==> config.mk <==
export PLATFORM = asap7
export DESIGN_NAME = display_scan_ctrl
export DESIGN_NICKNAME = d
export VERILOG_FILES = /design/src/rtl/display_scan_ctrl.sv
export SDC_FILE = /design/constraint.sdc
export NUM_CORES = 1
export LEC_CHECK = 0
export ABC_AREA = 1
export ABC_CLOCK_PERIOD_IN_PS = 410
export BUFFER_PORTS_ARGS = -buffer_cell BUFx2_ASAP7_75t_R
export CORE_UTILIZATION = 33
export CORNER = TC
export DETAILED_ROUTE_END_ITERATION = 12
export HOLD_SLACK_MARGIN = 10.0
export PLACE_DENSITY = 0.52
export SLEW_MARGIN = 15
export SYNTH_ARGS = -nofsm -noshare
export SYNTH_HDL_FRONTEND = slang
export SYNTH_SLANG_ARGS = --single-unit
==> constraint.sdc <==
# times in ps, capacitances in fF
create_clock -name clk -period 410 [get_ports clk]
set_input_delay 20.5 -clock clk [delete_from_list [all_inputs] [get_ports clk]]
set_output_delay 20.5 -clock clk [all_outputs]
set_load 0.5 [all_outputs]
==> src/rtl/display_scan_ctrl.sv <==
// Multiplexed 4-digit BCD display scanner with guard blanking and frame-synchronous commit.
// Optional macro LEADING_ZERO_BLANK_EN keeps leading-zero digits dark.
module display_scan_ctrl #(
  parameter int unsigned SCAN_DIV  = 50000,
  parameter int unsigned GUARD_CYC = 8
) (
  input  logic        clk,
  input  logic        rst,
  input  logic [15:0] value,
  input  logic        load,
  output logic [3:0]  bcd,
  output logic [3:0]  an,
  output logic        ack,
  output logic        frame_tick
);

  localparam int unsigned CNT_W = 16;
  localparam int unsigned IDX_W = 2;

  typedef enum logic {
    ST_GUARD = 1'b0,
    ST_DISP  = 1'b1
  } state_e;

  logic [CNT_W-1:0] cnt_q, cnt_d;
  logic [IDX_W-1:0] idx_q, idx_d;
  logic [15:0]      shadow_q, shadow_d;
  logic [15:0]      disp_q, disp_d;
  logic             pending_q, pending_d;
  logic [3:0]       an_q, an_d;
  logic [3:0]       bcd_q, bcd_d;
  logic             ack_q, ack_d;
  logic             frame_tick_q, frame_tick_d;

  state_e           state_c;
  logic             slot_end_c;
  logic             wrap_c;
  logic             commit_c;
  logic             dark_c;

  // Next-state and registered-output decode; outputs follow the next state so they
  // line up with cnt_q/idx_q/disp_q in the same cycle.
  always_comb begin
    slot_end_c   = 1'b0;
    wrap_c       = 1'b0;
    commit_c     = 1'b0;
    dark_c       = 1'b0;
    state_c      = ST_GUARD;
    cnt_d        = cnt_q;
    idx_d        = idx_q;
    shadow_d     = shadow_q;
    disp_d       = disp_q;
    pending_d    = pending_q;
    an_d         = 4'b1111;
    bcd_d        = 4'h0;
    ack_d        = 1'b0;
    frame_tick_d = 1'b0;

    slot_end_c = (cnt_q == CNT_W'(SCAN_DIV - 1));
    wrap_c     = slot_end_c && (idx_q == IDX_W'(3));
    commit_c   = wrap_c && pending_q;

    cnt_d = slot_end_c ? '0 : cnt_q + CNT_W'(1);
    idx_d = slot_end_c ? idx_q + IDX_W'(1) : idx_q;

    // Commit uses the old shadow; a coincident load refills shadow and re-arms pending.
    if (commit_c) begin
      disp_d    = shadow_q;
      pending_d = 1'b0;
    end
    if (load) begin
      shadow_d  = value;
      pending_d = 1'b1;
    end

    state_c = (cnt_d < CNT_W'(GUARD_CYC)) ? ST_GUARD : ST_DISP;

`ifdef LEADING_ZERO_BLANK_EN
    dark_c = (idx_d != IDX_W'(0)) && ((disp_d >> {idx_d, 2'b00}) == 16'h0000);
`else
    dark_c = 1'b0;
`endif

    if (state_c == ST_DISP && !dark_c) begin
      an_d[idx_d] = 1'b0;
    end
    bcd_d = disp_d[{idx_d, 2'b00} +: 4];

    frame_tick_d = (cnt_d == CNT_W'(SCAN_DIV - 1)) && (idx_d == IDX_W'(3));
    ack_d        = frame_tick_d && pending_d;
  end

  always_ff @(posedge clk) begin
    if (!rst) begin
      cnt_q        <= '0;
      idx_q        <= '0;
      shadow_q     <= '0;
      disp_q       <= '0;
      pending_q    <= 1'b0;
      an_q         <= 4'b1111;
      bcd_q        <= 4'h0;
      ack_q        <= 1'b0;
      frame_tick_q <= 1'b0;
    end else begin
      cnt_q        <= cnt_d;
      idx_q        <= idx_d;
      shadow_q     <= shadow_d;
      disp_q       <= disp_d;
      pending_q    <= pending_d;
      an_q         <= an_d;
      bcd_q        <= bcd_d;
      ack_q        <= ack_d;
      frame_tick_q <= frame_tick_d;
    end
  end

  assign an         = an_q;
  assign bcd        = bcd_q;
  assign ack        = ack_q;
  assign frame_tick = frame_tick_q;

endmodule

==> results.md, run 1 <==
- The run finished with clean final reports.
- The start-to-end type of the worst setup path is reg2reg.
- Counting every sink on the clock net gives 61.
- The count of input and output buffers is 28.
- The cell taking the most area after synthesis is DFFHQNx1.
- The required time at the worst-slack endpoint is around 460 ps.
- Headroom to the max-slew limit came out at a little over half.
- The number of maximum-capacitance violations is 0.
- Summed over all layers, the routed wires come to 837 um.
- The worst hold path startpoint is rst.
- The TritonCTS clock tree is built.
- The first TritonRoute pass finished after 3 iterations.
- The tree is rooted in a BUFx4.
- Fill cells in the final layout number ~730.
- The number of design-rule violations left by the first detailed-router iteration is 18.
- Between clock sinks in the finished design, the worst skew comes to 3.96 ps.
- The first global-routing pass estimated approximately 1400 um of wire.
- Summing all multi-input logic gate instances after layout gives 26.3 um^2.
- The number of different library cells in the post-synthesis netlist is 25.
- Global routing consumed, over all layers together, 5.76% of the routing resources.
- The vias after detailed routing is 3121.
- The worst setup path is captured at a flop.
- Measured along the x axis, the die boundary spans approximately 14 um.
- The total congestion overflow after global routing is 0.
- At the end of routability-driven placement, the weighted congestion stood at 0.505.
- The share of the clock period used by the worst path is 87.3%.
- The total clock buffers created by CTS is 9.
- The number of top-level design ports is 29.
- Of all nets on the critical path, the largest fanout is 14.
- After clock tree synthesis, the clock-pin slew on the worst setup and hold paths is 22 ps.
- In this run the number of H-tree levels came out at 3.
- The sort of element at the start of the critical path is a flop.
- In this run the worst setup path begins at cnt_q[1]$_SDFF_PN0_.
- The via count normalized by instance count is 5.60.
- The number of global-route vias before repair is 3123.
- The actual transition at the worst max-transition pin is 145 ps.
- In the final layout, the share of cells above drive strength 1 is 35.2%.
- The count of pins over their slew limit was 0.
- 0 antenna diodes ended up in the layout.
- The sequential-to-total area share from yosys stat is 36.8%.
- The final hold slack is 16.8 ps.
- The count of non-filler cells in the finished layout is 557.
- The highest attainable clock frequency is 2790 MHz.
- The hold violation total from the final report was 0.
- The routed design could run at a clock period as short as between 300 and 400 ps.
- The footprint of the flip-flops and latches is 17.8 um^2.
- The portion of synthesized cell area occupied by the leading cell type is approximately 37%.
- Entering global routing, the biggest net connects 30 pins.
- The power per cell area is around 6400 nW/um^2.
- The floorplan row count is 44.
- The DRC violation count after routing is 0.
- After synthesis the netlist holds a flip-flop and latch count of approximately 60.
- The die area is 199 um^2.
- The insertion delay to the later sink of the worst-skew pair is about 64 ps.
- The arrival time reported for the critical path endpoint is 409 ps.
- The net count after synthesis is between 400 and 500.
- Once placement completed, the tool counted placed cells totaling 493.
- The detail route stage leaves a number of antenna-violating nets equal to 0.
- The initial utilization of the core area, before any placement, comes to 33.8%.
- In this run the critical register-to-register path is launched from cnt_q[1]$_SDFF_PN0_.
- The post-synthesis cell area is 48.4 um^2.
- At the end of the flow, the number of nets in the layout was 483.
- The average instance area after synthesis is 0.126 um^2.
- The HPWL after detailed placement is 621 um.
- For this design the static power due to leakage is 50.7 nW.
- Once the clock tree was built, the resizer swapped 0 gates to a different size.
- For this run, the number of Yosys warnings is 1.
- Setup repair after global routing left no endpoint under its margin.
- After detailed routing, the average wire length per cell comes to 1.50 um.
- The cell count after synthesis came out at roughly 380.
- After floorplanning, the core was sized to cover 143 um^2.
- The floorplan die height is between 10 and 15 um.
- The maximum clock path buffer count is 2.
- Sorting the synthesized cells by area gives the leading types as DFFHQNx1, AOI21x1, OA21x2.
- The largest voltage drop on the vdd net is 1720 uV.
- The area growth from synthesis to layout is 20.0%.
- At the end of the flow the core is filled with cells to 40.6%.
- The class of the worst hold path is in2reg.
- The number of failing setup endpoints in the final timing report is 0.
- The total negative slack for setup checks is 0 ps.
==> power breakdown <==
| part | switching, mW | leakage (nW) | internal (mW) | total, mW |
|---|---|---|---|---|
| clock network | 0.0754 | 2.62 | 0.0801 | 0.156 |
| registers | 0.00179 | 13.5 | 0.179 | 0.181 |
| logic | 0.0154 | 34.6 | 0.0171 | 0.0326 |
==> through the flow <==
stage	cell area [um^2]	setup WS (ps)	power, mW
CTS	58.1	48.7	0.371
global route	58.1	27.3	0.379
detailed placement	52.3	47.0	0.213
finish	58.1	51.9	0.369
floorplan	48.4	95.8	0.208
global placement	52.3	51.0	0.212
==> Yosys cell counts <==
library cell  instances
NOR2x1               39
INVx2                 3
AND4x1                5
NAND3x1              16
AO21x1                7
AOI21x1              41
NAND3x2               1
NAND2x2               4
DFFHQNx1             61
NAND2x1              35
BUFx12f               1
AND2x4                1
XOR2x2                9
INVx1                69
AND3x1                6
OR2x2                 1
INVx3                 1
NOR3x1                6
OR3x1                 1
NOR2x2                3
OA21x2               34
OAI21x1              18
NOR3x2                1
AND2x2               11
BUFx2                10
==> layout by cell type (no fill, tap or decap), drive strengths merged, types with 5 or more instances in the layout <==
cell	count
NOR2	42
NAND2	39
INV	77
AND4	5
XOR2	9
OAI21	18
AOI21	41
NAND3	17
NOR3	7
OA21	34
AND3	6
BUF	91
DFFHQN	61
AND2	12
AO21	7
==> registers in the layout (all words and copies together) (netlist names) <==
signal and count:
an 4, ack 1, frame_tick 1, shadow_q 16, disp_q 16, bcd 4
cnt_q 16, idx_q 2, pending_q 1
==> kinds of logic (layout without fill, tap and decap cells) <==
family | count (synthesis) | after routing | synth area share (%)
XOR/XNOR | 9 | 9 | 2.98
AO/OA/AOI/OAI | 100 | 100 | 22.7
buffers and inverters | 84 | 169 | 8.80
AND/OR/NAND/NOR | 130 | 130 | 28.8
flip-flops | 61 | 61 | 36.8
==> layer usage <==
layer / wire length (um) / global-route usage (%)
M2: 335 / 11.6
M3: 437 / 12.0
M4: 46 / 2.61
M5: 18 / 1.73
M6: 0 / 0
M7: 0 / 0
==> path summary, 6_finish.rpt <==
kind | endpoint | slack (ps) | cells past startpoint
worst max-delay path | bcd[2]$_SDFF_PN0_ | 52 | 10
worst min register to register | disp_q[10]$_SDFF_PN0_ | 63 | 3
worst min-delay path | cnt_q[2]$_SDFF_PN0_ | 17 | 2
worst max register to register | bcd[2]$_SDFF_PN0_ | 52 | 10
==> area by class of cell <==
| cell class | count | share of cell area (%) |
|---|---|---|
| clock buffers | 11 | 2.69 |
| clock inverters | 5 | 1.13 |
| inverters | 73 | 5.63 |
| multi-input cells | 239 | 45.4 |
| flip-flops and latches | 61 | 30.6 |
| well taps | 88 | 4.42 |
| repair buffers | 80 | 10.1 |
==> worst max-delay path: stages (launching register included) <==
cell and delay, ps:
DFFHQNx1 73, NOR2x2 31, NAND2x2 29, NOR2x1 22, NAND3x1 29, NOR3x2 43, NAND2x1 47, NAND2x1 24
AOI21x1 16, NOR2x1 17, AOI21x1 13
==> timing repair <==
action | CTS | global route
hold buffers | 48 | 0
setup endpoints to repair | 0 | 0
setup buffers | 0 | 0
hold endpoints to repair | 16 | 0
(Power assumes the default switching activity.)
==> inputs of run 2 (changes only) <==
==> constraint.sdc (replaced) <==
# times in ps, capacitances in fF
create_clock -name clk -period 410 [get_ports clk]
set_input_delay 82 -clock clk [delete_from_list [all_inputs] [get_ports clk]]
set_output_delay 82 -clock clk [all_outputs]
set_load 0.5 [all_outputs]
==> run 2 against run 1 <==
Clock skew rose by 0.18 ps. Die area did not move. Utilization fell by 2.2 points. Critical path depth did not move. Count of clock-buffer cells in the layout rose by 3. Highest routed layer unchanged. Combinational power fell by 25%. Wire length fell by 3.5%.
==> results.md, run 2 (same netlist as run 1, synthesis figures left out) <==
- The number of failing setup endpoints in the final timing report is 0.
- The final layout contains routed wiring with a total length of 808 um.
- The DRC violation count after routing is 0.
- The die area is between 150 and 200 um^2.
- Counting the fill cells in the layout gives 716.
- For the worst setup path, the data arrival time is 388 ps.
- The total congestion overflow after global routing is 0.
- The power per cell area is 6990 nW/um^2.
- The hold violation total from the final report is 0.
- Total power for the finished layout comes to 0.384 mW.
- The worst reg2reg path startpoint is cnt_q[1]$_SDFF_PN0_.
- The critical path starts at cnt_q[1]$_SDFF_PN0_.
- In this run the worst path has a maximum fanout of 13.
- The HPWL after detailed placement is about 630 um.
- The share of cells above drive strength 1 is between 20% and 30%.
- The clock net sink count is 61.
- The sort of element at the start of the critical path is a flop.
- The post-cts repair resize count is 0.
- Global routing used 5.53% of the available tracks across all layers.
- The insertion delay to the later sink of the worst-skew pair is 63 ps.
- The count of pins over their slew limit came to 0.
- The count of input and output buffers is 28.
- The wire length on M2 is about 350 um.
- The number of design-rule violations left by the first detailed-router iteration is 33.
- The cell area reported after detailed placement is 52.5 um^2.
- Once layout is complete, the utilization of the core stands at 38.4%.
- The number of global-route vias before repair is approximately 2800.
- The final hold slack is 39.3 ps.
- The first global-routing pass estimated 1360 um of wire.
- The die is 14.1 um wide.
- Detailed routing placed a total of ~43 um of wire on M4.
- At the placement stage, the worst setup path has a slack of 68.6 ps.
- The number of nets in the finished design is 436.
- After routing the design area is 54.9 um^2.
- The highest attainable clock frequency is 2950 MHz.
- The actual transition at the worst max-transition pin is 116 ps.
- Setup slack on the critical path of the routed design comes to 70.6 ps.
- The leakage power summed over all cells is 48.1 nW.
- After detailed routing, the average wire length per cell comes to ~1.6 um.
- The number of setup buffers added after CTS is 0.
- The routed length on M3 is 390 um.
- The pin count of the biggest net entering global routing is 25.
- The count of non-filler cells in the finished layout is 510.
- TritonCTS built the clock tree.
- The most frequent standard cell in the layout excluding fill and tap cells is INVx1.
- In the finished design, the share of the clock period the worst path needs comes to 82.8%.
- The length of the first detailed-routing pass in iterations is 3.
- The total negative slack for setup checks is 0 ps.
- Max-cap violations in this run came to 0.
- The startpoint identified for the worst hold timing path is value[10].
- STA classifies the critical path endpoint as a flop.
- The maximum clock path buffer count is 2.
- The via count normalized by instance count is 5.75.
- The number of cells on the worst hold path is 2.
- STA puts the critical path data required time at 459 ps.
- For this design, the CTS-stage hold fixing added 0 buffers.
- The floorplan die height is about 14 um.
- The floorplan row count is 44.
- The detail route stage leaves a number of antenna-violating nets equal to 0.
- The class of the worst hold path is in2reg.
- The flow ran to the end, and the final reports show no timing, DRC or antenna violations.
- Clock-pin slew was measured on the worst setup and hold paths at 23 ps.
- The number of diodes added for antenna fixing is 0.
- The number of top-level design ports is 29.
- The number of placed instances, taps included is 494.
- The weighted congestion at the end of routability-driven global placement is 0.510.
- The area growth from synthesis to layout is 13.4%.
- Measured in cells, the most critical reg-to-reg path has a length of 10.
- Leaving out fill and tap cells, the most frequent cells in the layout are INVx1, DFFHQNx1, AOI21x1.
- IR analysis of the VDD net gives a maximum drop of 2180 uV.
- CTS placed an instance of BUFx4 at the clock tree root.
- Subtracting the final worst setup slack from the clock period gives around 340 ps.
- The clock skew after layout is 4.14 ps.
- The total clock buffers created by CTS is 9.
- Setup repair after global routing left no endpoint under its margin.
- The critical path in this run is classified as reg2reg.
- For this configuration, the core starts out at a cell density of 33.8%.
- The vias after detailed routing is 2934.
- The count of H-tree levels built during CTS is 3.
- The largest registers in the layout are cnt_q x16, disp_q x16, shadow_q x16.
- The core footprint is about 140 um^2.
- The relative max-transition margin is a little under two thirds.
run 2: cell types whose count changed in the layout (fill, tap and decap cells not counted), sizes merged:
cell / before / now
CKINVDC: 1 / 0
INV: 77 / 75
BUF: 91 / 47
run 2: final timing paths:
kind | endpoint | slack (ps)
worst min-delay path | shadow_q[10]$_SDFFE_PN0P_ | 39
worst max register to register | bcd[2]$_SDFF_PN0_ | 71
worst min register to register | disp_q[8]$_SDFF_PN0_ | 63
worst max-delay path | bcd[2]$_SDFF_PN0_ | 71
run 2: layout make-up:
type	instances	area (um^2)	area share (%)
Multi-Input combinational cell	239	26.3	48.0
Sequential cell	61	17.8	32.4
Inverter	73	3.27	5.95
Tap cell	88	2.57	4.68
Timing Repair Buffer	33	2.54	4.62
Clock buffer	14	2.19	3.99
Clock inverter	2	0.190	0.345
run 2: per-layer routing:
layer | global-route usage (%) | part of all wire, % | vias up
M2 | 12.0 | 44 | 1570
M7 | 0 | 0 | -
M3 | 10.6 | 48 | 69
M6 | 0 | 0 | 0
M5 | 1.71 | 2.6 | 0
M4 | 2.67 | 5.3 | 19
M1 | - | - | 1276
run 2: worst max-delay path, stage by stage, from the launching register on:
cell and delay [ps]:
DFFHQNx1 73, NOR2x2 31, NAND2x2 29, NOR2x1 23, NAND3x1 29, NOR3x2 18, BUFx3 40, AO21x1 37
AOI21x1 15, NOR2x1 15, AOI21x1 12
run 2: where the power goes:
| part | internal [mW] | switching, mW | leakage (nW) |
|---|---|---|---|
| logic | 0.0109 | 0.0135 | 31.4 |
| registers | 0.179 | 0.00176 | 13.5 |
| clock network | 0.107 | 0.0711 | 3.25 |
==> inputs of run 3 (changes only) <==
--- a/config.mk
+++ b/config.mk
@@ -6,7 +6,7 @@
 export NUM_CORES = 1
 export LEC_CHECK = 0
 export ABC_AREA = 1
-export ABC_CLOCK_PERIOD_IN_PS = 410
+export ABC_CLOCK_PERIOD_IN_PS = 343
 export BUFFER_PORTS_ARGS = -buffer_cell BUFx2_ASAP7_75t_R
 export CORE_UTILIZATION = 33
 export CORNER = TC
==> constraint.sdc (replaced) <==
# times in ps, capacitances in fF
create_clock -name clk -period 343 [get_ports clk]
set_input_delay 68.6 -clock clk [delete_from_list [all_inputs] [get_ports clk]]
set_output_delay 68.6 -clock clk [all_outputs]
set_load 0.5 [all_outputs]
==> run 3 against run 2 <==
Power increased by 10%. Largest power group unchanged. Combinational power increased by 23%. Highest routed layer unchanged. Sequential share of layout area about the same. Maximum frequency increased by 5.3%.
==> results.md, run 3 (same netlist as run 1, synthesis figures left out) <==
- The flow ran to the end, and the final reports show no timing, DRC or antenna violations.
- The first TritonRoute pass finished after 2 iterations.
- The power per cell area is 7710 nW/um^2.
- Of all nets on the critical path, the largest fanout is 13.
- On the final layout, the worst clock skew is 5.30 ps.
- The share of the clock period used by the worst path is 94.0%.
- Clock tree synthesis inserted a total of 9 buffers.
- The worst reg2reg path depth is 10.
- In the routed layout, each cell is associated on average with a via count of a little under 6.
- The number of global-route vias before repair is 2953.
- For this run, the slowest stage of the critical path takes between 60 and 70 ps.
- After layout, the minimum clock period comes to 322 ps.
- In the final layout, the registers with the most flip-flops are cnt_q x16, disp_q x16, shadow_q x16.
- The floorplan die height is 14.1 um.
- Combinational logic is responsible for between 7 and 8% of the overall power.
- The most numerous cell type found on the critical path is NOR2x1.
- The internal power summed over all cells is 0.327 mW.
- Adding up every negative setup slack in the final design gives 0 ps.
- The depth of the critical timing path with buffers and inverters included is 10.
- The number of top-level design ports is 29.
- The initial standard-cell utilization of the core is 33.8%.
- The top cell types in the final layout, fill and taps aside, are INVx1, DFFHQNx1, AOI21x1.
- The count of pins over their slew limit came to 0.
- The final standard cell utilization of the core is just under 40%.
- The sort of element at the start of the critical path is a flop.
- Setup violations remaining at the end of the flow were counted as 0.
- The wire length of the first global-routing pass is 1400 um.
- The pin count of the biggest net entering global routing is 29.
- The cell with the largest stage delay on the worst path is DFFHQNx1.
- The largest voltage drop on the vdd net is 2420 uV.
- The fraction of power spent switching nets is between 20 and 25%.
- The number of setup buffers added after CTS is 0.
- The repair_antennas step left the layout with diodes totalling 0.
- The analysis attributes to net switching a power of 0.0969 mW.
- The number of buffers and inverters on the critical path is 1.
- The overall routed net length is 829 um.
- In this run, the clock network consumes 41.9% of the power.
- In this run, the number of DRC markers left after iteration 0 of detailed routing was 39.
- The class of the worst hold path is in2reg.
- The later pin in the worst-skew pair is clocked with a latency of 64 ps.
- The arrival time reported for the critical path endpoint is 371 ps.
- TritonCTS built the clock tree.
- The actual transition at the worst max-transition pin is 115 ps.
- The number of hold-repair buffers added at the cts stage is 0.
- During placement, the flow inserted port buffers numbering 28.
- The number of routed nets with antenna violations is 0.
- The clock passes through at most 2 buffers.
- The weighted congestion at the end of routability-driven global placement is 0.510.
- Leaving out fill and tap cells, the most frequent cell in the layout is INVx1.
- Of the cells placed in the final design, the portion with a size suffix greater than 1 is 29.0%.
- The start-to-end type of the worst setup path is reg2reg.
- The hold violation total from the final report is 0.
- The floorplan step defined a core boundary enclosing 143 um^2.
- The horizontal extent of the die is 14.1 um.
- The final route contains 2991 vias.
- The required time at the worst-slack endpoint is 392 ps.
- The number of maximum-capacitance violations is 0.
- The HPWL after detailed placement is 635 um.
- Clock-pin slew was measured on the worst setup and hold paths at 22 ps.
- The DRC violation count after routing is 0.
- The final layout contains 442 nets.
- The count of H-tree levels built during CTS is 3.
- The detail-routed net length per standard cell is 1.61 um.
- The number of cells on the worst hold path is 2.
- The root cell of the clock tree is BUFx4.
- The filler cell count in the final layout is between 700 and 800.
- The area growth from synthesis to layout is 13.6%.
- The post-cts repair resize count is 0.
- Static timing analysis puts the maximum clock frequency at approximately 3100 MHz.
- The tree built by TritonCTS fans out to 61 sinks.
- The global-route usage over all layers is around 5.7%.
- The leakage power summed over all cells is 48.4 nW.
- Traced cell by cell, the critical path runs through NOR2x1 -> NAND2x2 -> NOR2x1 -> NAND3x1 -> NOR3x2 -> BUFx3 -> AO21x1 -> AOI21x1 -> NOR2x1 -> AOI21x1.
- The type of element capturing the critical path is a flop.
- In this run, flip-flops and latches consume 51.0% of the power.
- For this run the aggregate overflow at the end of global routing stands at 0.
- The worst pin sits at a relative slew slack of 64.0%.
- Setup repair after global routing left no endpoint under its margin.
- The floorplan step defined a die boundary enclosing 199 um^2.
- The dominant delay contributor by cell family on the critical path is simple AND/OR/NAND/NOR gates.
- The floorplan row count is 44.
==> run 3: cell type report <==
type,count,area [um^2],area share [%]
Clock inverter,2,0.146,0.265
Multi-Input combinational cell,239,26.3,47.9
Sequential cell,61,17.8,32.4
Inverter,73,3.27,5.94
Timing Repair Buffer,39,3.06,5.57
Tap cell,88,2.57,4.67
Clock buffer,14,1.78,3.24
==> run 3: worst paths after layout <==
check / startpoint / endpoint / slack (ps)
min: value[7] / shadow_q[7]$_SDFFE_PN0P_ / 25
max: cnt_q[3]$_SDFF_PN0_ / bcd[2]$_SDFF_PN0_ / 21
min reg2reg: disp_q[13]$_SDFF_PN0_ / disp_q[13]$_SDFF_PN0_ / 63
max reg2reg: cnt_q[3]$_SDFF_PN0_ / bcd[2]$_SDFF_PN0_ / 21
==> run 3: layer usage <==
layer  wire (um)  GRT usage, %  vias to the layer above
M4            47          2.71                       21
M3           400          11.0                       84
M6             0             0                        0
M7             0             0                        -
M2           355          12.1                     1597
M5            25          2.32                        0
M1             -             -                     1289
==> run 3: power by group through the flow <==
| stage | Combinational, mW | Clock, mW | Sequential (mW) |
|---|---|---|---|
| after floorplan | 0.0236 | 0 | 0.225 |
| after global placement | 0.0303 | 0 | 0.225 |
| after detailed placement | 0.0303 | 0 | 0.225 |
| after CTS | 0.0305 | 0.182 | 0.216 |
| after global routing | 0.0320 | 0.190 | 0.216 |
| final | 0.0301 | 0.177 | 0.216 |
==> run 3: worst reg2reg max path: cells and delay by family (launching register included) <==
family / cells / stage delay (ps)
AO/OA/AOI/OAI: 3 / 68
flip-flops: 1 / 60
AND/OR/NAND/NOR: 6 / 143
buffers and inverters: 1 / 39
==> run 3: stage by stage <==
stage | instance area [um^2] | setup slack [ps] | power (mW) | hold slack [ps] | instances
6_report | 54.9 | 20.7 | 0.423 | 24.7 | 516
5_1_grt | 54.9 | 4.47 | 0.438 | 19.0 | 516
4_1_cts | 54.9 | 18.7 | 0.429 | 23.6 | 516
3_3_place_gp | 53.0 | 21.3 | 0.255 | 62.9 | 500
2_1_floorplan | 48.4 | 28.8 | 0.248 | 62.2 | 384
3_5_place_dp | 53.0 | 18.1 | 0.255 | 63.5 | 500
